[src/rtl/lsu_pkg.sv]
// ---------------------------------------------------------------------------
// lsu_pkg
// Shared definitions for the load/store sequencer and its lane aligner:
// decoder LControl/SControl encodings, byte-size masks, the sequencer state
// type and small decode helpers used by both the sequencer and any future
// cache path.
// ---------------------------------------------------------------------------
package lsu_pkg;

    // Load type encodings (LControl from the decoder)
    localparam logic [2:0] LCTRL_LB  = 3'b000;
    localparam logic [2:0] LCTRL_LH  = 3'b001;
    localparam logic [2:0] LCTRL_LW  = 3'b010;
    localparam logic [2:0] LCTRL_LBU = 3'b011;
    localparam logic [2:0] LCTRL_LHU = 3'b100;

    // Store type encodings (SControl from the decoder)
    localparam logic [1:0] SCTRL_SB  = 2'b00;
    localparam logic [1:0] SCTRL_SH  = 2'b01;
    localparam logic [1:0] SCTRL_SW  = 2'b10;

    // Byte-lane masks for an access starting at lane 0
    localparam logic [3:0] MASK_NONE = 4'b0000;
    localparam logic [3:0] MASK_BYTE = 4'b0001;
    localparam logic [3:0] MASK_HALF = 4'b0011;
    localparam logic [3:0] MASK_WORD = 4'b1111;

    typedef enum logic [1:0] {
        ST_IDLE = 2'b00,
        ST_ACC0 = 2'b01,
        ST_ACC1 = 2'b10,
        ST_DONE = 2'b11
    } lsu_state_t;

    // Size mask for an access; illegal encodings yield an empty mask so they
    // can never look like a crossing access.
    function automatic logic [3:0] size_mask(input logic       we,
                                             input logic [2:0] lctrl,
                                             input logic [1:0] sctrl);
        logic [3:0] mask;
        mask = MASK_NONE;
        if (we) begin
            case (sctrl)
                SCTRL_SB: mask = MASK_BYTE;
                SCTRL_SH: mask = MASK_HALF;
                SCTRL_SW: mask = MASK_WORD;
                default:  mask = MASK_NONE;
            endcase
        end else begin
            case (lctrl)
                LCTRL_LB, LCTRL_LBU: mask = MASK_BYTE;
                LCTRL_LH, LCTRL_LHU: mask = MASK_HALF;
                LCTRL_LW:            mask = MASK_WORD;
                default:             mask = MASK_NONE;
            endcase
        end
        return mask;
    endfunction

    // True when the encoding for the selected direction is not defined
    function automatic logic is_illegal(input logic       we,
                                        input logic [2:0] lctrl,
                                        input logic [1:0] sctrl);
        logic bad;
        if (we) begin
            bad = (sctrl == 2'b11);
        end else begin
            bad = (lctrl > LCTRL_LHU);
        end
        return bad;
    endfunction

endpackage

[src/rtl/lsu_sequencer_if.sv]
// ---------------------------------------------------------------------------
// lsu_sequencer_if
// Bundles the core-side request/response signals and the data-memory
// handshake of the load/store sequencer.
//   slave  : the sequencer's view (serves core requests, drives memory)
//   master : the environment's view (core issuing requests plus the memory
//            returning mem_ready/mem_rdata)
// ---------------------------------------------------------------------------
interface lsu_sequencer_if;
    // core request
    logic        req_valid;
    logic        req_we;
    logic [31:0] req_addr;
    logic [31:0] req_wdata;
    logic [2:0]  req_lctrl;
    logic [1:0]  req_sctrl;
    // core response
    logic        stall;
    logic        rsp_valid;
    logic [31:0] rsp_rdata;
    logic        rsp_err;
    // data memory
    logic        mem_req;
    logic        mem_we;
    logic [31:0] mem_addr;
    logic [31:0] mem_wdata;
    logic [3:0]  mem_be;
    logic        mem_ready;
    logic [31:0] mem_rdata;

    modport slave (
        input  req_valid, req_we, req_addr, req_wdata, req_lctrl, req_sctrl,
        input  mem_ready, mem_rdata,
        output stall, rsp_valid, rsp_rdata, rsp_err,
        output mem_req, mem_we, mem_addr, mem_wdata, mem_be
    );

    modport master (
        output req_valid, req_we, req_addr, req_wdata, req_lctrl, req_sctrl,
        output mem_ready, mem_rdata,
        input  stall, rsp_valid, rsp_rdata, rsp_err,
        input  mem_req, mem_we, mem_addr, mem_wdata, mem_be
    );
endinterface

[src/rtl/lsu_align.sv]
// ---------------------------------------------------------------------------
// lsu_align
// Combinational byte-lane aligner.
//   off, mask        : byte offset in the word and lane-0 size mask
//   wdata            : store data before lane shifting
//   lctrl            : load type used for extension
//   rd_lo, rd_hi     : read data of word0 and word1
//   be_lo, be_hi     : byte enables for word0 / word1
//   wdata_lo/hi      : lane-aligned store data for word0 / word1
//   crossing         : access touches word1
//   load_data        : extracted and extended load result
// ---------------------------------------------------------------------------
module lsu_align
    import lsu_pkg::*;
(
    input  logic [1:0]  off,
    input  logic [3:0]  mask,
    input  logic [31:0] wdata,
    input  logic [2:0]  lctrl,
    input  logic [31:0] rd_lo,
    input  logic [31:0] rd_hi,
    output logic [3:0]  be_lo,
    output logic [3:0]  be_hi,
    output logic [31:0] wdata_lo,
    output logic [31:0] wdata_hi,
    output logic        crossing,
    output logic [31:0] load_data
);

    logic [4:0]  shamt_s;
    logic [7:0]  be_wide_s;
    logic [63:0] wdata_wide_s;
    logic [31:0] load_raw_s;

    // Lane shifting of enables/store data and extraction of the loaded bytes
    always_comb begin
        shamt_s      = {off, 3'b000};
        be_wide_s    = {4'b0000, mask} << off;
        wdata_wide_s = {32'h0000_0000, wdata} << shamt_s;
        load_raw_s   = 32'({rd_hi, rd_lo} >> shamt_s);
        be_lo        = be_wide_s[3:0];
        be_hi        = be_wide_s[7:4];
        wdata_lo     = wdata_wide_s[31:0];
        wdata_hi     = wdata_wide_s[63:32];
        crossing     = (be_wide_s[7:4] != 4'b0000);
    end

    // Sign/zero extension of the extracted load data
    always_comb begin
        load_data = 32'h0000_0000;
        case (lctrl)
            LCTRL_LB:  load_data = {{24{load_raw_s[7]}}, load_raw_s[7:0]};
            LCTRL_LH:  load_data = {{16{load_raw_s[15]}}, load_raw_s[15:0]};
            LCTRL_LW:  load_data = load_raw_s;
            LCTRL_LBU: load_data = {24'h00_0000, load_raw_s[7:0]};
            LCTRL_LHU: load_data = {16'h0000, load_raw_s[15:0]};
            default:   load_data = 32'h0000_0000;
        endcase
    end

endmodule

[src/rtl/lsu_sequencer.sv]
// ---------------------------------------------------------------------------
// lsu_sequencer
// Multi-cycle load/store sequencer between the core and a variable-latency
// data memory. Word-crossing accesses are split into two word transactions
// (or rejected when SPLIT_EN=0); each transaction times out after
// TIMEOUT_CYCLES cycles without mem_ready.
//   clk, reset : clock (rising edge) and asynchronous active-high reset
//   bus        : request/response and memory handshake (slave modport)
// ---------------------------------------------------------------------------
module lsu_sequencer
    import lsu_pkg::*;
#(
    parameter int TIMEOUT_CYCLES = 16,
    parameter bit SPLIT_EN       = 1'b1
)
(
    input  logic          clk,
    input  logic          reset,
    lsu_sequencer_if.slave bus
);

    localparam int             TW         = $clog2(TIMEOUT_CYCLES + 1);
    localparam logic [TW-1:0]  TIMER_LAST = TW'(TIMEOUT_CYCLES - 1);

    lsu_state_t     state_r;
    lsu_state_t     state_next_s;
    logic           we_r;
    logic [31:0]    addr_r;
    logic [31:0]    wdata_r;
    logic [2:0]     lctrl_r;
    logic [1:0]     sctrl_r;
    logic [31:0]    rd0_r;
    logic           err_r;
    logic [31:0]    rsp_rdata_r;
    logic [TW-1:0]  timer_r;

    // align inputs / outputs
    logic           a_we_s;
    logic [31:0]    a_addr_s;
    logic [31:0]    a_wdata_s;
    logic [2:0]     a_lctrl_s;
    logic [1:0]     a_sctrl_s;
    logic [31:0]    a_rd_lo_s;
    logic [31:0]    a_rd_hi_s;
    logic [3:0]     be_lo_s;
    logic [3:0]     be_hi_s;
    logic [31:0]    wdata_lo_s;
    logic [31:0]    wdata_hi_s;
    logic           crossing_s;
    logic [31:0]    load_data_s;
    logic           illegal_s;

    // FSM control
    logic           capture_s;
    logic           latch_rd0_s;
    logic           timer_clr_s;
    logic           finish_err_s;
    logic [31:0]    rsp_rdata_next_s;
    logic [31:0]    word0_s;

    // In IDLE the aligner looks at the live request so the crossing/illegal
    // decision is made in the sampling cycle; afterwards it uses the capture.
    // For loads the final read word is taken straight from mem_rdata so the
    // result can be registered on the completing edge.
    always_comb begin
        if (state_r == ST_IDLE) begin
            a_we_s    = bus.req_we;
            a_addr_s  = bus.req_addr;
            a_wdata_s = bus.req_wdata;
            a_lctrl_s = bus.req_lctrl;
            a_sctrl_s = bus.req_sctrl;
        end else begin
            a_we_s    = we_r;
            a_addr_s  = addr_r;
            a_wdata_s = wdata_r;
            a_lctrl_s = lctrl_r;
            a_sctrl_s = sctrl_r;
        end
        if (state_r == ST_ACC1) begin
            a_rd_lo_s = rd0_r;
            a_rd_hi_s = bus.mem_rdata;
        end else begin
            a_rd_lo_s = bus.mem_rdata;
            a_rd_hi_s = 32'h0000_0000;
        end
        illegal_s = is_illegal(a_we_s, a_lctrl_s, a_sctrl_s);
    end

    lsu_align u_align (
        .off       (a_addr_s[1:0]),
        .mask      (size_mask(a_we_s, a_lctrl_s, a_sctrl_s)),
        .wdata     (a_wdata_s),
        .lctrl     (a_lctrl_s),
        .rd_lo     (a_rd_lo_s),
        .rd_hi     (a_rd_hi_s),
        .be_lo     (be_lo_s),
        .be_hi     (be_hi_s),
        .wdata_lo  (wdata_lo_s),
        .wdata_hi  (wdata_hi_s),
        .crossing  (crossing_s),
        .load_data (load_data_s)
    );

    // Next-state and per-cycle control decisions
    always_comb begin
        state_next_s     = state_r;
        capture_s        = 1'b0;
        latch_rd0_s      = 1'b0;
        timer_clr_s      = 1'b0;
        finish_err_s     = 1'b0;
        rsp_rdata_next_s = 32'h0000_0000;
        case (state_r)
            ST_IDLE: begin
                if (bus.req_valid) begin
                    capture_s = 1'b1;
                    if (illegal_s) begin
                        state_next_s = ST_DONE;
                        finish_err_s = 1'b1;
                    end else if (crossing_s && !SPLIT_EN) begin
                        state_next_s = ST_DONE;
                        finish_err_s = 1'b1;
                    end else begin
                        state_next_s = ST_ACC0;
                        timer_clr_s  = 1'b1;
                    end
                end else begin
                    state_next_s = ST_IDLE;
                end
            end
            ST_ACC0: begin
                if (bus.mem_ready) begin
                    latch_rd0_s = 1'b1;
                    if (crossing_s) begin
                        state_next_s = ST_ACC1;
                        timer_clr_s  = 1'b1;
                    end else begin
                        state_next_s     = ST_DONE;
                        rsp_rdata_next_s = we_r ? 32'h0000_0000 : load_data_s;
                    end
                end else if (timer_r == TIMER_LAST) begin
                    state_next_s = ST_DONE;
                    finish_err_s = 1'b1;
                end else begin
                    state_next_s = ST_ACC0;
                end
            end
            ST_ACC1: begin
                if (bus.mem_ready) begin
                    state_next_s     = ST_DONE;
                    rsp_rdata_next_s = we_r ? 32'h0000_0000 : load_data_s;
                end else if (timer_r == TIMER_LAST) begin
                    state_next_s = ST_DONE;
                    finish_err_s = 1'b1;
                end else begin
                    state_next_s = ST_ACC1;
                end
            end
            ST_DONE: begin
                state_next_s = ST_IDLE;
            end
            default: begin
                state_next_s = ST_IDLE;
            end
        endcase
    end

    // State register
    always_ff @(posedge clk or posedge reset) begin
        if (reset) begin
            state_r <= ST_IDLE;
        end else begin
            state_r <= state_next_s;
        end
    end

    // Request capture, first-word read data and response registers
    always_ff @(posedge clk or posedge reset) begin
        if (reset) begin
            we_r        <= 1'b0;
            addr_r      <= 32'h0000_0000;
            wdata_r     <= 32'h0000_0000;
            lctrl_r     <= 3'b000;
            sctrl_r     <= 2'b00;
            rd0_r       <= 32'h0000_0000;
            err_r       <= 1'b0;
            rsp_rdata_r <= 32'h0000_0000;
        end else begin
            if (capture_s) begin
                we_r    <= bus.req_we;
                addr_r  <= bus.req_addr;
                wdata_r <= bus.req_wdata;
                lctrl_r <= bus.req_lctrl;
                sctrl_r <= bus.req_sctrl;
            end else begin
                we_r    <= we_r;
                addr_r  <= addr_r;
                wdata_r <= wdata_r;
                lctrl_r <= lctrl_r;
                sctrl_r <= sctrl_r;
            end
            if (latch_rd0_s) begin
                rd0_r <= bus.mem_rdata;
            end else begin
                rd0_r <= rd0_r;
            end
            // Both are only non-zero during the DONE cycle
            err_r       <= finish_err_s;
            rsp_rdata_r <= rsp_rdata_next_s;
        end
    end

    // Per-transaction wait counter, cleared on entry to ACC0/ACC1
    always_ff @(posedge clk or posedge reset) begin
        if (reset) begin
            timer_r <= '0;
        end else if (timer_clr_s) begin
            timer_r <= '0;
        end else if ((state_r == ST_ACC0 || state_r == ST_ACC1) && !bus.mem_ready) begin
            timer_r <= timer_r + TW'(1);
        end else begin
            timer_r <= timer_r;
        end
    end

    // Output decode: everything except stall comes from registered state,
    // so reset removes mem_req at once and the bus stays stable while waiting.
    always_comb begin
        word0_s       = {addr_r[31:2], 2'b00};
        bus.stall     = 1'b0;
        bus.rsp_valid = 1'b0;
        bus.rsp_err   = 1'b0;
        bus.rsp_rdata = rsp_rdata_r;
        bus.mem_req   = 1'b0;
        bus.mem_we    = 1'b0;
        bus.mem_addr  = 32'h0000_0000;
        bus.mem_wdata = 32'h0000_0000;
        bus.mem_be    = 4'b0000;
        case (state_r)
            ST_IDLE: begin
                bus.stall = bus.req_valid;
            end
            ST_ACC0: begin
                bus.stall     = 1'b1;
                bus.mem_req   = 1'b1;
                bus.mem_we    = we_r;
                bus.mem_addr  = word0_s;
                bus.mem_wdata = wdata_lo_s;
                bus.mem_be    = be_lo_s;
            end
            ST_ACC1: begin
                bus.stall     = 1'b1;
                bus.mem_req   = 1'b1;
                bus.mem_we    = we_r;
                bus.mem_addr  = word0_s + 32'd4;
                bus.mem_wdata = wdata_hi_s;
                bus.mem_be    = be_hi_s;
            end
            ST_DONE: begin
                bus.rsp_valid = 1'b1;
                bus.rsp_err   = err_r;
            end
            default: begin
                bus.stall = 1'b0;
            end
        endcase
    end

endmodule
[src/flat_wrapper.sv]
// flat-port wrapper written by rule: the top's interface ports become plain ports
module lsu_sequencer_flat import lsu_pkg::*;
#(
    parameter int TIMEOUT_CYCLES = 16,
    parameter bit SPLIT_EN       = 1'b1
)
  (clk, reset, bus_req_valid, bus_req_we, bus_req_addr, bus_req_wdata, bus_req_lctrl, bus_req_sctrl, bus_mem_ready, bus_mem_rdata, bus_stall, bus_rsp_valid, bus_rsp_rdata, bus_rsp_err, bus_mem_req, bus_mem_we, bus_mem_addr, bus_mem_wdata, bus_mem_be);
  lsu_sequencer_if bus_i ();
  input  logic clk;
  input  logic reset;
  input wire logic [$bits(bus_i.req_valid)-1:0] bus_req_valid;
  input wire logic [$bits(bus_i.req_we)-1:0] bus_req_we;
  input wire logic [$bits(bus_i.req_addr)-1:0] bus_req_addr;
  input wire logic [$bits(bus_i.req_wdata)-1:0] bus_req_wdata;
  input wire logic [$bits(bus_i.req_lctrl)-1:0] bus_req_lctrl;
  input wire logic [$bits(bus_i.req_sctrl)-1:0] bus_req_sctrl;
  input wire logic [$bits(bus_i.mem_ready)-1:0] bus_mem_ready;
  input wire logic [$bits(bus_i.mem_rdata)-1:0] bus_mem_rdata;
  output wire logic [$bits(bus_i.stall)-1:0] bus_stall;
  output wire logic [$bits(bus_i.rsp_valid)-1:0] bus_rsp_valid;
  output wire logic [$bits(bus_i.rsp_rdata)-1:0] bus_rsp_rdata;
  output wire logic [$bits(bus_i.rsp_err)-1:0] bus_rsp_err;
  output wire logic [$bits(bus_i.mem_req)-1:0] bus_mem_req;
  output wire logic [$bits(bus_i.mem_we)-1:0] bus_mem_we;
  output wire logic [$bits(bus_i.mem_addr)-1:0] bus_mem_addr;
  output wire logic [$bits(bus_i.mem_wdata)-1:0] bus_mem_wdata;
  output wire logic [$bits(bus_i.mem_be)-1:0] bus_mem_be;
  assign bus_i.req_valid = bus_req_valid;
  assign bus_i.req_we = bus_req_we;
  assign bus_i.req_addr = bus_req_addr;
  assign bus_i.req_wdata = bus_req_wdata;
  assign bus_i.req_lctrl = bus_req_lctrl;
  assign bus_i.req_sctrl = bus_req_sctrl;
  assign bus_i.mem_ready = bus_mem_ready;
  assign bus_i.mem_rdata = bus_mem_rdata;
  assign bus_stall = bus_i.stall;
  assign bus_rsp_valid = bus_i.rsp_valid;
  assign bus_rsp_rdata = bus_i.rsp_rdata;
  assign bus_rsp_err = bus_i.rsp_err;
  assign bus_mem_req = bus_i.mem_req;
  assign bus_mem_we = bus_i.mem_we;
  assign bus_mem_addr = bus_i.mem_addr;
  assign bus_mem_wdata = bus_i.mem_wdata;
  assign bus_mem_be = bus_i.mem_be;
  lsu_sequencer #(.TIMEOUT_CYCLES(TIMEOUT_CYCLES), .SPLIT_EN(SPLIT_EN)) u_core (.clk(clk), .reset(reset), .bus(bus_i));
endmodule
[config.mk]
export PLATFORM = ihp-sg13g2
export DESIGN_NAME = lsu_sequencer_flat
export DESIGN_NICKNAME = d
export VERILOG_FILES = /design/src/rtl/lsu_pkg.sv /design/src/rtl/lsu_sequencer_if.sv /design/src/rtl/lsu_align.sv /design/src/rtl/lsu_sequencer.sv /design/src/flat_wrapper.sv
export SDC_FILE = /design/constraint.sdc
export NUM_CORES = 1
export LEC_CHECK = 0
export ABC_AREA = 1
export BUFFER_PORTS_ARGS = -buffer_cell sg13g2_buf_2
export CAP_MARGIN = 30
export CORE_MARGIN = 22
export CORE_UTILIZATION = 62
export CTS_BUF_LIST = sg13g2_buf_8
export DETAILED_ROUTE_END_ITERATION = 8
export GPL_ROUTABILITY_DRIVEN = 0
export PLACE_DENSITY = 0.91
export SLEW_MARGIN = 20
export SYNTH_ARGS = -nofsm -noshare
export SYNTH_HDL_FRONTEND = slang
export SYNTH_SLANG_ARGS = --single-unit
export TNS_END_PERCENT = 1
[constraint.sdc]
create_clock -name clk -period 9.1 [get_ports clk]
set_input_delay 1.365 -clock clk [delete_from_list [all_inputs] [get_ports clk]]
set_output_delay 1.365 -clock clk [all_outputs]
set_load 0.01 [all_outputs]
Word level (Yosys, flattened, before mapping)
Index checks and enable logic that the tools add are counted.

Shift operators: 3. Equality and inequality tests: 11. Order comparisons: 1. Reductions and logical operators: 11. Muxes and demuxes: 49. $add $sub $neg: 2.

Operator list (number): two-way mux 32 bit (7); case mux 32 bit (2 select lines) (3); case mux 32 bit (5 select lines) (1); << shifter 32 x 5 -> 64 bit (1); >> shifter 64 x 5 -> 32 bit (1); adder 32 x 3 -> 32 bit, second input constant (1); case mux 4 bit (3 select lines) (2); two-way mux 1 bit (20); two-way mux 2 bit (7); two-way mux 5 bit (2); equality test 2 bit, second input constant (4); case mux 2 bit (4 select lines) (1); case mux 4 bit (2 select lines) (1); << shifter 4 x 2 -> 8 bit (1); equality test 3 x 2 -> 1 bit, second input constant (2); case mux 1 bit (2 select lines) (3); OR reduction 2 bit (3); adder 5 x 1 -> 5 bit, second input constant (1); equality test 5 x 4 -> 1 bit, second input constant (1); equality test 2 x 1 -> 1 bit, second input constant (2); zero test 2 bit (2); two-way mux 4 bit (1); nonzero test 4 bit (1); equality test 3 x 1 -> 1 bit, second input constant (1); 8 further kinds (8).

Input port bits: 106. Bits in registers: 142. Output and inout bits: 105. Logic and storage cells: 87.

Longest topological paths before layout
Gate-level depths: netlist of the first run.

Depth after elaboration: 12. Depth in mapped cells: 18. Gate-level depth less buffers: 15.

Hierarchy
From an unflattened synthesis of the first run, not the netlist that was laid out.

Cells, all modules: 1423. Area total of the unflattened synthesis: 18133.1 um2.

By module, submodules not included: lsu_sequencer (times used 1, area an instance 13905.6 um2, sequential area each 6956.4 um2, cells an instance 987); lsu_align (times used 1, area an instance 4227.6 um2, sequential area each 0.0 um2, cells an instance 436).

Least setup slack after synthesis of the first run
No wires, ideal clock.

Path type: input -> output. Start point: input bus_req_addr[0]. End point: output bus_mem_wdata[29]. Cell stages on the path: 10. Setup slack: 5416 ps. Arrival time: 2319 ps. Buffers on the path: 4. Data required time: 7735 ps. Cell sequence: inv_1 -> nand2_1 -> nand2_1 -> buf_2 -> buf_2 -> buf_2 -> buf_1 -> o21ai_1 -> a21o_1 -> a21oi_1.

Cells in the longest elaborated chain, start to end: 3.

Ends and longest elaborated chain: start: declaration (line flat_wrapper.sv:13) `input wire logic [$bits(bus_i.req_addr)-1:0] bus_req_addr;`; two-way mux 2 bit (line lsu_sequencer.sv:66) `if (state_r == ST_IDLE) begin`; << shifter 32 x 5 -> 64 bit (line lsu_align.sv:39) `wdata_wide_s = {32'h0000_0000, wdata} << shamt_s;`; case mux 32 bit (2 select lines) (line lsu_sequencer.sv:238) `case (state_r)`; end: declaration (line flat_wrapper.sv:26) `output wire logic [$bits(bus_i.mem_wdata)-1:0] bus_mem_wdata;`.

No other way between the ends.

Worst setup path in the final report of the first run
Start point: input bus_req_addr[0]. End point: output bus_mem_wdata[26].

Same word-level chain as after synthesis.

==> results of run 1 <==
final cells by class:
| class | instances | area, um2 |
|---|---|---|
| Inverter | 119 | 664.1 |
| Timing Repair Buffer | 346 | 2889 |
| Fill cell | 1132 | 6027 |
| Clock buffer | 49 | 1156 |
| Sequential cell | 142 | 6956 |
| Tie cell | 2 | 14.52 |
| Multi-Input combinational cell | 897 | 8050 |
| Clock inverter | 14 | 76.20 |
cell families after synthesis:
logic type / count (synthesis)
multiplexers: 33
AO/OA/AOI/OAI: 326
AND/OR/NAND/NOR: 535
XOR/XNOR: 3
buffers and inverters: 207
flip-flops: 142
other: 1
cell usage after synthesis (8+ instances only):
cell / instances / share of area
buf_1: 64 / 0.028
buf_2: 11 / 0.0060
nand4_1: 8 / 0.0053
inv_1: 112 / 0.037
nand2_1: 200 / 0.088
nor2_2: 8 / 0.0053
nor2b_1: 30 / 0.016
nand2b_1: 35 / 0.019
nand2_2: 12 / 0.0079
nor3_1: 30 / 0.016
a21o_1: 10 / 0.0077
nand3_1: 38 / 0.021
nor2b_2: 12 / 0.0092
dfrbpq_1: 142 / 0.42
a22oi_1: 17 / 0.011
mux2_1: 33 / 0.036
a21oi_1: 164 / 0.090
nor2_1: 148 / 0.065
o21ai_1: 130 / 0.071
tightest hold or removal path: cells and delay by family, from the launching register on:
family	cells	cell delay, ns
flops	1	0.18
simple gates	1	0.04
compound gates	1	0.04
layer usage:
| layer | up-vias | track usage | share of wire |
|---|---|---|---|
| Metal5 | - | 0.0004091 | 0.0019 |
| Metal3 | 448 | 0.1943 | 0.43 |
| Metal4 | 13 | 0.006454 | 0.066 |
| Metal2 | 4415 | 0.3188 | 0.50 |
| Metal1 | 4832 | - | - |
flip-flops by register name, summed over array words and instances, names as in the netlist:
register / cells
u_core.timer_r: 5
u_core.lctrl_r: 3
u_core.state_r: 2
u_core.err_r: 1
u_core.bus.rsp_rdata: 32
u_core.rd0_r: 32
u_core.we_r: 1
u_core.sctrl_r: 2
u_core.wdata_r: 32
u_core.addr_r: 32
power groups by stage:
stage | Sequential [mW] | Clock [mW] | Combinational [mW]
after floorplan | 1.26 | 0 | 1.20
after CTS | 1.27 | 0.606 | 1.69
final | 1.27 | 0.605 | 1.72
after detailed placement | 1.28 | 0 | 1.67
after global routing | 1.29 | 0.635 | 1.89
after global placement | 1.27 | 0 | 1.62
layout by cell type, fill, tap and decap left out, drive strengths merged:
cell type  instances
nand4              8
nand3b             2
nand2            212
xnor2              3
and3               3
a221oi             2
a21o              10
nand2b            35
mux2              33
nor4               6
nor3              31
nor2b             42
inv              133
buf              395
a22oi             17
nand3             38
or3                1
a21oi            167
nor2             156
o21ai            130
tielo              2
dfrbpq           142
and2               1
through the flow:
| stage | util | area [um2] |
|---|---|---|
| 2_1_floorplan | - | 16520 |
| 4_1_cts | 0.7667 | 19810 |
| 6_report | 0.7667 | 19810 |
| 5_1_grt | 0.7667 | 19810 |
| 3_3_place_gp | 0.7190 | 18570 |
| 3_5_place_dp | 0.7190 | 18570 |
final timing paths:
check / startpoint / end / cells after the start
setup reg to reg: u_core.state_r[1] / u_core.wdata_r[12] / 11
hold reg to reg: u_core.wdata_r[25] / u_core.wdata_r[25] / 2
setup / recovery: bus_req_addr[0] / bus_mem_wdata[26] / 14
max in group asynchronous: reset / u_core.addr_r[16] / 8
min in group asynchronous: reset / u_core.bus.rsp_rdata[0] / 2
hold / removal: u_core.wdata_r[25] / u_core.wdata_r[25] / 2
==> flow_metrics.py, run 1 <==
metrics = {
    "die": {
        "start_util": 0.6393,
        "ios": 211,
        "dieArea_um2": 42940,
        "tap_cells": 0,
        "die_w_um": 207.2,
        "core-area_um2": 25830,
        "rows": 42,
        "die_height_um": 207.2,
    },
    "pwr": {
        "p_leak_nw": 517.2,
        "p_comb_frac": 0.478,
        "clkPwrFrac": 0.168,
        "power.density_nw_per_um2": 181.8,
        "seqPwrFrac": 0.354,
        "power.switching_mw": 1.342,
        "finalPower_mw": 3.601,
        "swShare": 0.3728,
        "ir_worst_vdd_mv": 3.710,
        "p_int_mw": 2.258,
    },
    "logic_synthesis": {
        "synthMuxAreaShare": 0.03625,
        "seq_area_frac_synth": 0.4212,
        "ys_ff_latch": 142,
        "synth-compound-area-share": 0.1847,
        "synth_ff_type": "dfrbpq_1",
        "ys_types": 34,
        "netlist_instances": 1247,
        "synth-xor-area-share": 0.002637,
        "synth-simple-area-share": 0.2638,
        "synth_area_per_cell_um2": 13.24,
        "yosysWarnings": 1,
        "synth_comb_area_leader": "simple AND/OR/NAND/NOR gates",
        "syn_area_um2": 16520,
    },
    "clock_tree": {
        "clkTransAtPathRegs_ns": 0.02,
        "clk_latency_ns": 0.31,
        "cts_setup_buffers": 0,
        "clockBufferDepth": 3,
        "cts-root-buf": "buf_8",
        "cts_htree_levels": 5,
        "numCtsBuffers": 49,
        "hold_buffers": 0,
        "cts.sinks": 142,
        "cts.repair.resized": 0,
        "cts_tree": "done",
    },
    "routing": {
        "viasPerCell": 6.187,
        "wl_metal2_um": 20350,
        "drc": 0,
        "dr_wl_metal4_um": 2704,
        "drt-wirelength-per-cell_um": 26.04,
        "vias": 9708,
        "wl_metal3_um": 17730,
        "dr.pass1.iters": 5,
        "drtIter0Drc": 769,
        "antenna_left": 0,
        "drt_wl_total_um": 40860,
    },
    "placed_design": {
        "pre_cts_slack_ns": 4.788,
        "placed_cells": 1506,
        "dpl.hpwl_um": 32970,
        "portBuffers": 208,
    },
    "sta": {
        "slew_headroom": 0.8342,
        "post-route-period-util": 0.4822,
        "fin_ws_ns": 4.712,
        "finalSetupViolCount": 0,
        "fin_tns_setup_ns": 0,
        "final_hold_viol_count": 0,
        "rsz0062_at_grt": "false",
        "finalCriticalPeriod_ns": 4.388,
        "skew_ns": 0.01367,
        "holdWs_ns": 0.2906,
        "max_freq_mhz": 227.9,
        "drv_fanout": 1,
        "worst_pin_slew_ns": 0.4157,
        "maxSlewViolCount": 0,
    },
    "cells_and_area": {
        "antennaDiodeCount": 0,
        "final_cells": 1569,
        "fin_nets": 1663,
        "drive_gt1_frac": 0.1912,
        "syn_to_final_growth_pct": 19.92,
    },
    "critical_path": {
        "slowest_delay_ns": 0.20,
        "critPathTopFamily": "buffers and inverters",
        "arrival_ns": 3.02,
        "critPathKind": "primary input to output pin",
        "crit_top_cell": "buf_1",
        "cp_max_fo": 8,
        "required_ns": 7.74,
        "path_buf_inv": 8,
        "end_kind": "output pin",
        "regToRegSetupSlack_ns": 6.66,
        "worstPathCellList": "buf_2, inv_1, nand2_1, nand2_1, buf_1, buf_1, buf_1, buf_1, buf_1, nand2_1, o21ai_1, a21o_1, a21oi_1, buf_2",
        "cp-start-kind": "primary input",
        "crit_slowest_cell": "buf_1",
    },
    "global_routing": {
        "grt_max_degree": 17,
        "grt_usage": 0.1263,
        "grt_pass1_vias": 9408,
        "grt_pass1_wl_um": 62500,
        "overflow": 0,
        "antenna_found_initial": 0,
    },
    "run_status": {
        "outcome": "complete, but fails checks",
        "violations": "fanout limit",
    },
    "hold_path": {
        "min_path_type": "flip-flop to flip-flop",
    },
    "run": {
        "cap_violations": 0,
    },
}
Note: power is estimated with default switching activity, not from simulation.
==> run 2, diff against run 1 <==
Settings changed: ABC_AREA 1 to 0, CORE_UTILIZATION 62 to 52, PLACE_DENSITY 0.91 to 0.81.
Clock period 9.1 ns to 3.7 ns, I/O delays scaled along.
==> run 2 against run 1 <==
Compared with the run above:
- the run still ends with fanout limit unresolved
- global-route usage down 2.0 points
- register-to-register slack worse by 5.4 ns
- die area up 18%
- sequential power rose to 2.7 times the previous value
- largest cell class unchanged
==> flow_metrics.py, run 2 <==
metrics = {
    "global_routing": {
        "grt_max_degree": 17,
        "grt_pass1_wl_um": 62430,
        "grt_usage": 0.1062,
        "antenna_found_initial": 0,
        "grt_pass1_vias": 8746,
        "overflow": 0,
    },
    "clock_tree": {
        "numCtsBuffers": 49,
        "cts.sinks": 142,
        "cts.repair.resized": 0,
        "hold_buffers": 0,
        "cts_htree_levels": 5,
        "cts_tree": "done",
        "cts_setup_buffers": 0,
        "clkTransAtPathRegs_ns": 0.03,
        "cts-root-buf": "buf_8",
        "clk_latency_ns": 0.31,
        "clockBufferDepth": 3,
    },
    "logic_synthesis": {
        "synth_ff_type": "dfrbpq_1",
        "yosys-top-cells-area": "dfrbpq_1 (41%), mux2_1 (18%), a22oi_1 (4.3%)",
        "syn_area_um2": 17100,
        "synth_area_per_cell_um2": 17.39,
        "yosysWarnings": 1,
        "seq_area_frac_synth": 0.4070,
        "netlist_instances": 983,
        "yosys.area.top_type_share": 0.4070,
        "synth_top_cells_by_count": "mux2_1 (169), dfrbpq_1 (142), nand2_1 (96), a22oi_1 (68), o21ai_1 (58)",
        "ys_types": 38,
        "yosysMostFrequentCell": "mux2_1",
        "yosysTopAreaCell": "dfrbpq_1",
        "ys_ff_latch": 142,
    },
    "sta": {
        "finalCriticalPeriod_ns": 2.588,
        "finalSetupViolCount": 0,
        "rsz0062_at_grt": "false",
        "worst_pin_slew_ns": 0.6017,
        "fin_ws_ns": 1.112,
        "drv_fanout": 1,
        "post-route-period-util": 0.6996,
        "max_freq_mhz": 386.3,
        "slew_headroom": 0.7600,
        "fin_tns_setup_ns": 0,
        "maxSlewViolCount": 0,
        "skew_ns": 0.007472,
        "final_hold_viol_count": 0,
    },
    "cells_and_area": {
        "antennaDiodeCount": 0,
        "final_cell_mix": "buf_2 (209), mux2_1 (169), dfrbpq_1 (142), buf_1 (119), nand2_1 (96)",
        "fin_nets": 1363,
        "syn_to_final_growth_pct": 16.69,
        "final_common_cell": "buf_2",
        "drive_gt1_frac": 0.2214,
        "final_cell_area_um2": 19950,
        "final_core_utilization": 0.6205,
    },
    "critical_path": {
        "required_ns": 3.14,
        "cp_max_fo": 8,
        "r2r_cells": 11,
        "cp-start-kind": "flip-flop",
        "end_kind": "output pin",
        "arrival_ns": 2.03,
        "critPathKind": "flip-flop to output pin",
    },
    "run": {
        "cap_violations": 0,
    },
    "hold_path": {
        "min_path_type": "flip-flop to flip-flop",
        "min_path_cells": 1,
    },
    "die": {
        "ios": 211,
        "start_util": 0.5317,
        "die_height_um": 225.3,
        "rows": 47,
        "die_w_um": 225.3,
        "core-area_um2": 32150,
        "dieArea_um2": 50770,
        "tap_cells": 0,
    },
    "placed_design": {
        "dpl.hpwl_um": 33010,
        "dpl-instance-area_um2": 18720,
        "portBuffers": 208,
        "pre_cts_slack_ns": 1.367,
    },
    "run_status": {
        "outcome": "complete, but fails checks",
        "violations": "fanout limit",
    },
    "routing": {
        "drt-wirelength-per-cell_um": 32.54,
        "drtIter0Drc": 604,
        "viasPerCell": 6.778,
        "antenna_left": 0,
        "drt_wl_total_um": 41290,
        "vias": 8601,
        "drc": 0,
        "dr.pass1.iters": 5,
    },
    "pwr": {
        "p_leak_nw": 902.1,
        "clkPwrFrac": 0.172,
        "swShare": 0.3335,
        "p_int_mw": 5.787,
        "finalPower_mw": 8.685,
        "seqPwrFrac": 0.390,
        "power.switching_mw": 2.897,
        "p_comb_frac": 0.438,
        "power.density_nw_per_um2": 435.3,
        "ir_worst_vdd_mv": 7.110,
    },
}
-- run 2: cell types whose count changed after synthesis, sizes merged, moves of 72 or more --
cell,before,now
nor2,156,57
inv,119,14
mux2,33,169
o21ai,130,58
a21oi,167,38
nand2,212,97
-- run 2: worst max-delay path: stages (launching register included) --
cell and delay, ns:
dfrbpq_1 0.26, or2_1 0.15, buf_1 0.19, buf_1 0.23, mux2_1 0.22, a22oi_1 0.24
nor2_1 0.09, a21o_1 0.13, a21o_1 0.12, buf_2 0.09
-- run 2: through the flow --
stage,std cells,hold WS (ns)
after detailed placement,1206,0.3112
after CTS,1269,0.3196
final,1269,0.3180
after floorplan,984,0.2989
after global routing,1269,0.3305
after global placement,1206,0.3088
-- run 2: kinds of logic (layout without fill, tap and decap cells) --
logic type	count (synthesis)	count (layout)	synth area share
AO/OA/AOI/OAI	204	204	0.1297
XOR/XNOR	39	39	0.03312
buffers and inverters	120	405	0.07144
flip-flops	142	142	0.4070
multiplexers	183	183	0.2106
other	1	2	0.0004246
AND/OR/NAND/NOR	294	294	0.1478
-- run 2: path summary, 6_finish.rpt --
check,slack [ns],from,end
setup / recovery,1.11,u_core.state_r[1],bus_mem_be[0]
hold / removal,0.32,u_core.rd0_r[0],u_core.rd0_r[0]
setup reg to reg,1.30,u_core.state_r[1],u_core.bus.rsp_rdata[12]
hold reg to reg,0.32,u_core.rd0_r[0],u_core.rd0_r[0]
max in group asynchronous,2.18,reset,u_core.rd0_r[23]
min in group asynchronous,0.77,reset,u_core.lctrl_r[0]
-- run 2: layout make-up --
type                       count  area, um2
clock buffer                  49       1156
clock inverter                14      76.20
fill                        1632      12200
inverter                      14      76.20
multi-input combinational    720       8911
sequential                   142       6956
tie                            2      14.52
timing repair buffer         328       2760
-- run 2: power by group through the flow --
stage	logic [mW]	registers (mW)	clock network, mW
2_1_floorplan	2.82	3.28	0
3_3_place_gp	3.69	3.38	0
3_5_place_dp	3.75	3.40	0
4_1_cts	3.77	3.39	1.50
5_1_grt	4.11	3.45	1.57
6_report	3.80	3.39	1.49
-- run 2: layer usage --
| layer | part of all wire | routed length (um) | global-route usage | vias up |
|---|---|---|---|---|
| Metal5 | 0.0011 | 44 | 0 | - |
| Metal4 | 0.059 | 2422 | 0.004500 | 5 |
| Metal3 | 0.46 | 19170 | 0.1740 | 381 |
| Metal2 | 0.48 | 19660 | 0.2554 | 4008 |
| Metal1 | - | - | - | 4207 |
==> run 3, diff against run 2 <==
Clock period 3.7 ns to 2.37 ns, I/O delays scaled along.
==> run 3 against run 2 <==
Compared with the run above:
- the run still ends with fanout limit unresolved
- via count increased by 1.2%
- flip-flop and latch count unchanged
- first-iteration DRC count decreased by 9.4%
- non-clock buffer count increased by 12
- utilization increased by 0.34 points
- global-route usage increased by 0.087 points
- combinational power increased by 59%
- final area increased by 0.55%
- critical path type unchanged
==> flow_metrics.py, run 3 (same netlist as run 2, synthesis figures left out) <==
metrics = {
    "global_routing": {
        "grt_pass1_wl_um": 62860,
        "grt_max_degree": 17,
        "grt_pass1_vias": 8768,
        "overflow": 0,
        "antenna_found_initial": 0,
        "grt_usage": 0.1071,
    },
    "routing": {
        "dr.pass1.iters": 7,
        "antenna_left": 0,
        "drt-wirelength-per-cell_um": 32.55,
        "wl_metal3_um": 19180,
        "drt_wl_total_um": 41690,
        "wl_metal2_um": 20870,
        "drtIter0Drc": 547,
        "dr_wl_metal4_um": 1573,
        "vias": 8700,
        "drc": 0,
        "viasPerCell": 6.792,
    },
    "cells_and_area": {
        "antennaDiodeCount": 0,
        "drive_gt1_frac": 0.2272,
        "syn_to_final_growth_pct": 17.34,
        "final_cell_mix": "buf_2 (216), mux2_1 (169), dfrbpq_1 (142), buf_1 (124), nand2_1 (96)",
        "fin_nets": 1375,
        "final_common_cell": "buf_2",
        "final_cells": 1281,
        "nFillCells": 1601,
    },
    "clock_tree": {
        "numCtsBuffers": 49,
        "cts_tree": "done",
        "cts_htree_levels": 5,
        "cts.sinks": 142,
        "clkTransAtPathRegs_ns": 0.03,
        "cts-root-buf": "buf_8",
        "hold_buffers": 0,
        "clk_latency_ns": 0.31,
        "clockBufferDepth": 3,
    },
    "placed_design": {
        "placed_cells": 1215,
        "dpl.hpwl_um": 33140,
        "portBuffers": 208,
    },
    "sta": {
        "max_freq_mhz": 447.8,
        "drv_fanout": 1,
        "maxSlewViolCount": 0,
        "worst_pin_slew_ns": 0.3752,
        "post-route-period-util": 0.9423,
        "finalCriticalPeriod_ns": 2.233,
        "skew_ns": 0.01292,
        "rsz0062_at_grt": "true",
        "finalSetupViolCount": 0,
        "slew_headroom": 0.8504,
        "holdWs_ns": 0.2412,
        "final_hold_viol_count": 0,
    },
    "die": {
        "start_util": 0.5317,
        "dieArea_um2": 50770,
        "core-area_um2": 32150,
        "die_w_um": 225.3,
        "rows": 47,
        "die_height_um": 225.3,
        "ios": 211,
        "tap_cells": 0,
    },
    "critical_path": {
        "critPathKind": "flip-flop to output pin",
        "end_kind": "output pin",
        "required_ns": 2.01,
        "crit_slowest_cell": "mux2_1",
        "crit_top_cell": "buf_1",
        "cp_max_fo": 8,
        "cp-start-kind": "flip-flop",
        "r2r_cells": 12,
        "worstPathCellList": "or2_2, mux2_1, buf_1, buf_1, nor2_1, nor3_1, buf_2",
        "r2r_start": "u_core.state_r[1]",
        "r2r_end": "u_core.bus.rsp_rdata[21]",
        "arrival_ns": 1.88,
        "regToRegSetupSlack_ns": 0.33,
        "slowest_delay_ns": 0.31,
    },
    "pwr": {
        "p_leak_nw": 897.0,
        "ir_worst_vdd_mv": 14.09,
        "power.density_nw_per_um2": 679.8,
    },
    "run_status": {
        "outcome": "complete, but fails checks",
        "violations": "fanout limit",
    },
    "run": {
        "cap_violations": 0,
    },
    "hold_path": {
        "min_path_type": "primary input to flip-flop",
        "hold_start": "bus_req_addr[26]",
        "min_path_cells": 2,
        "min_to": "u_core.addr_r[26]",
    },
}
[run 3: worst max path at each step]
stage / from / endpoint / slack [ns] / cells after the start
final: u_core.state_r[1] / bus_mem_wdata[25] / 0.14 / 7
after global routing: u_core.state_r[0] / bus_mem_addr[21] / -0.003 / 8
after CTS: u_core.state_r[1] / bus_mem_be[0] / 0.005 / 9
after detailed placement: u_core.state_r[1] / u_core.bus.rsp_rdata[21] / 0.30 / 10
after global placement: u_core.state_r[1] / bus_mem_wdata[0] / 0.38 / 7
after floorplan: reset / u_core.addr_r[0] / 0.57 / 1
[run 3: layer usage]
layer / up-vias / GRT usage / part of all wire
Metal1: 4237 / - / -
Metal2: 4136 / 0.2582 / 0.50
Metal3: 319 / 0.1764 / 0.46
Metal4: 8 / 0.002596 / 0.038
Metal5: - / 0 / 0.0016
[run 3: critical path: cells and delay by family, from the launching register on]
| family | cells | cell delay [ns] |
|---|---|---|
| buffers and inverters | 3 | 0.56 |
| DFF | 1 | 0.24 |
| muxes | 1 | 0.31 |
| and+or+nand+nor | 3 | 0.47 |
[run 3: power by group]
part / internal, mW / switching, mW
Combinational: 2.86 / 3.17
Clock: 1.53 / 0.794
Sequential: 4.69 / 0.597
Total: 9.08 / 4.56
[run 3: what timing repair did]
item,CTS,global route
endpoints found under the setup margin,1,19
gates resized for setup,0,6
pin swaps,1,1
setup buffers,0,3
[run 3: layout make-up]
class	count	area, um2	share of cell area
clock inverters	14	76.20	0.003799
tie cells	2	14.52	0.0007236
repair buffers	340	2859	0.1425
flip-flops and latches	142	6956	0.3468
clock buffers	49	1156	0.05762
inverters	14	78.02	0.003889
multi-input cells	720	8920	0.4446
[run 3: metrics by stage]
step | TNS [ns] | power, mW | setup WS, ns | cell area, um2 | utilization
floorplan | 0 | 9.514 | 0.5691 | 17100 | -
detailed placement | 0 | 11.20 | 0.2976 | 18790 | 0.5844
global route | -0.002632 | 14.33 | -0.002632 | 20060 | 0.6240
finish | 0 | 13.64 | 0.1367 | 20060 | 0.6240
global placement | 0 | 11.06 | 0.3829 | 18790 | 0.5844
CTS | 0 | 13.56 | 0.004567 | 20020 | 0.6227
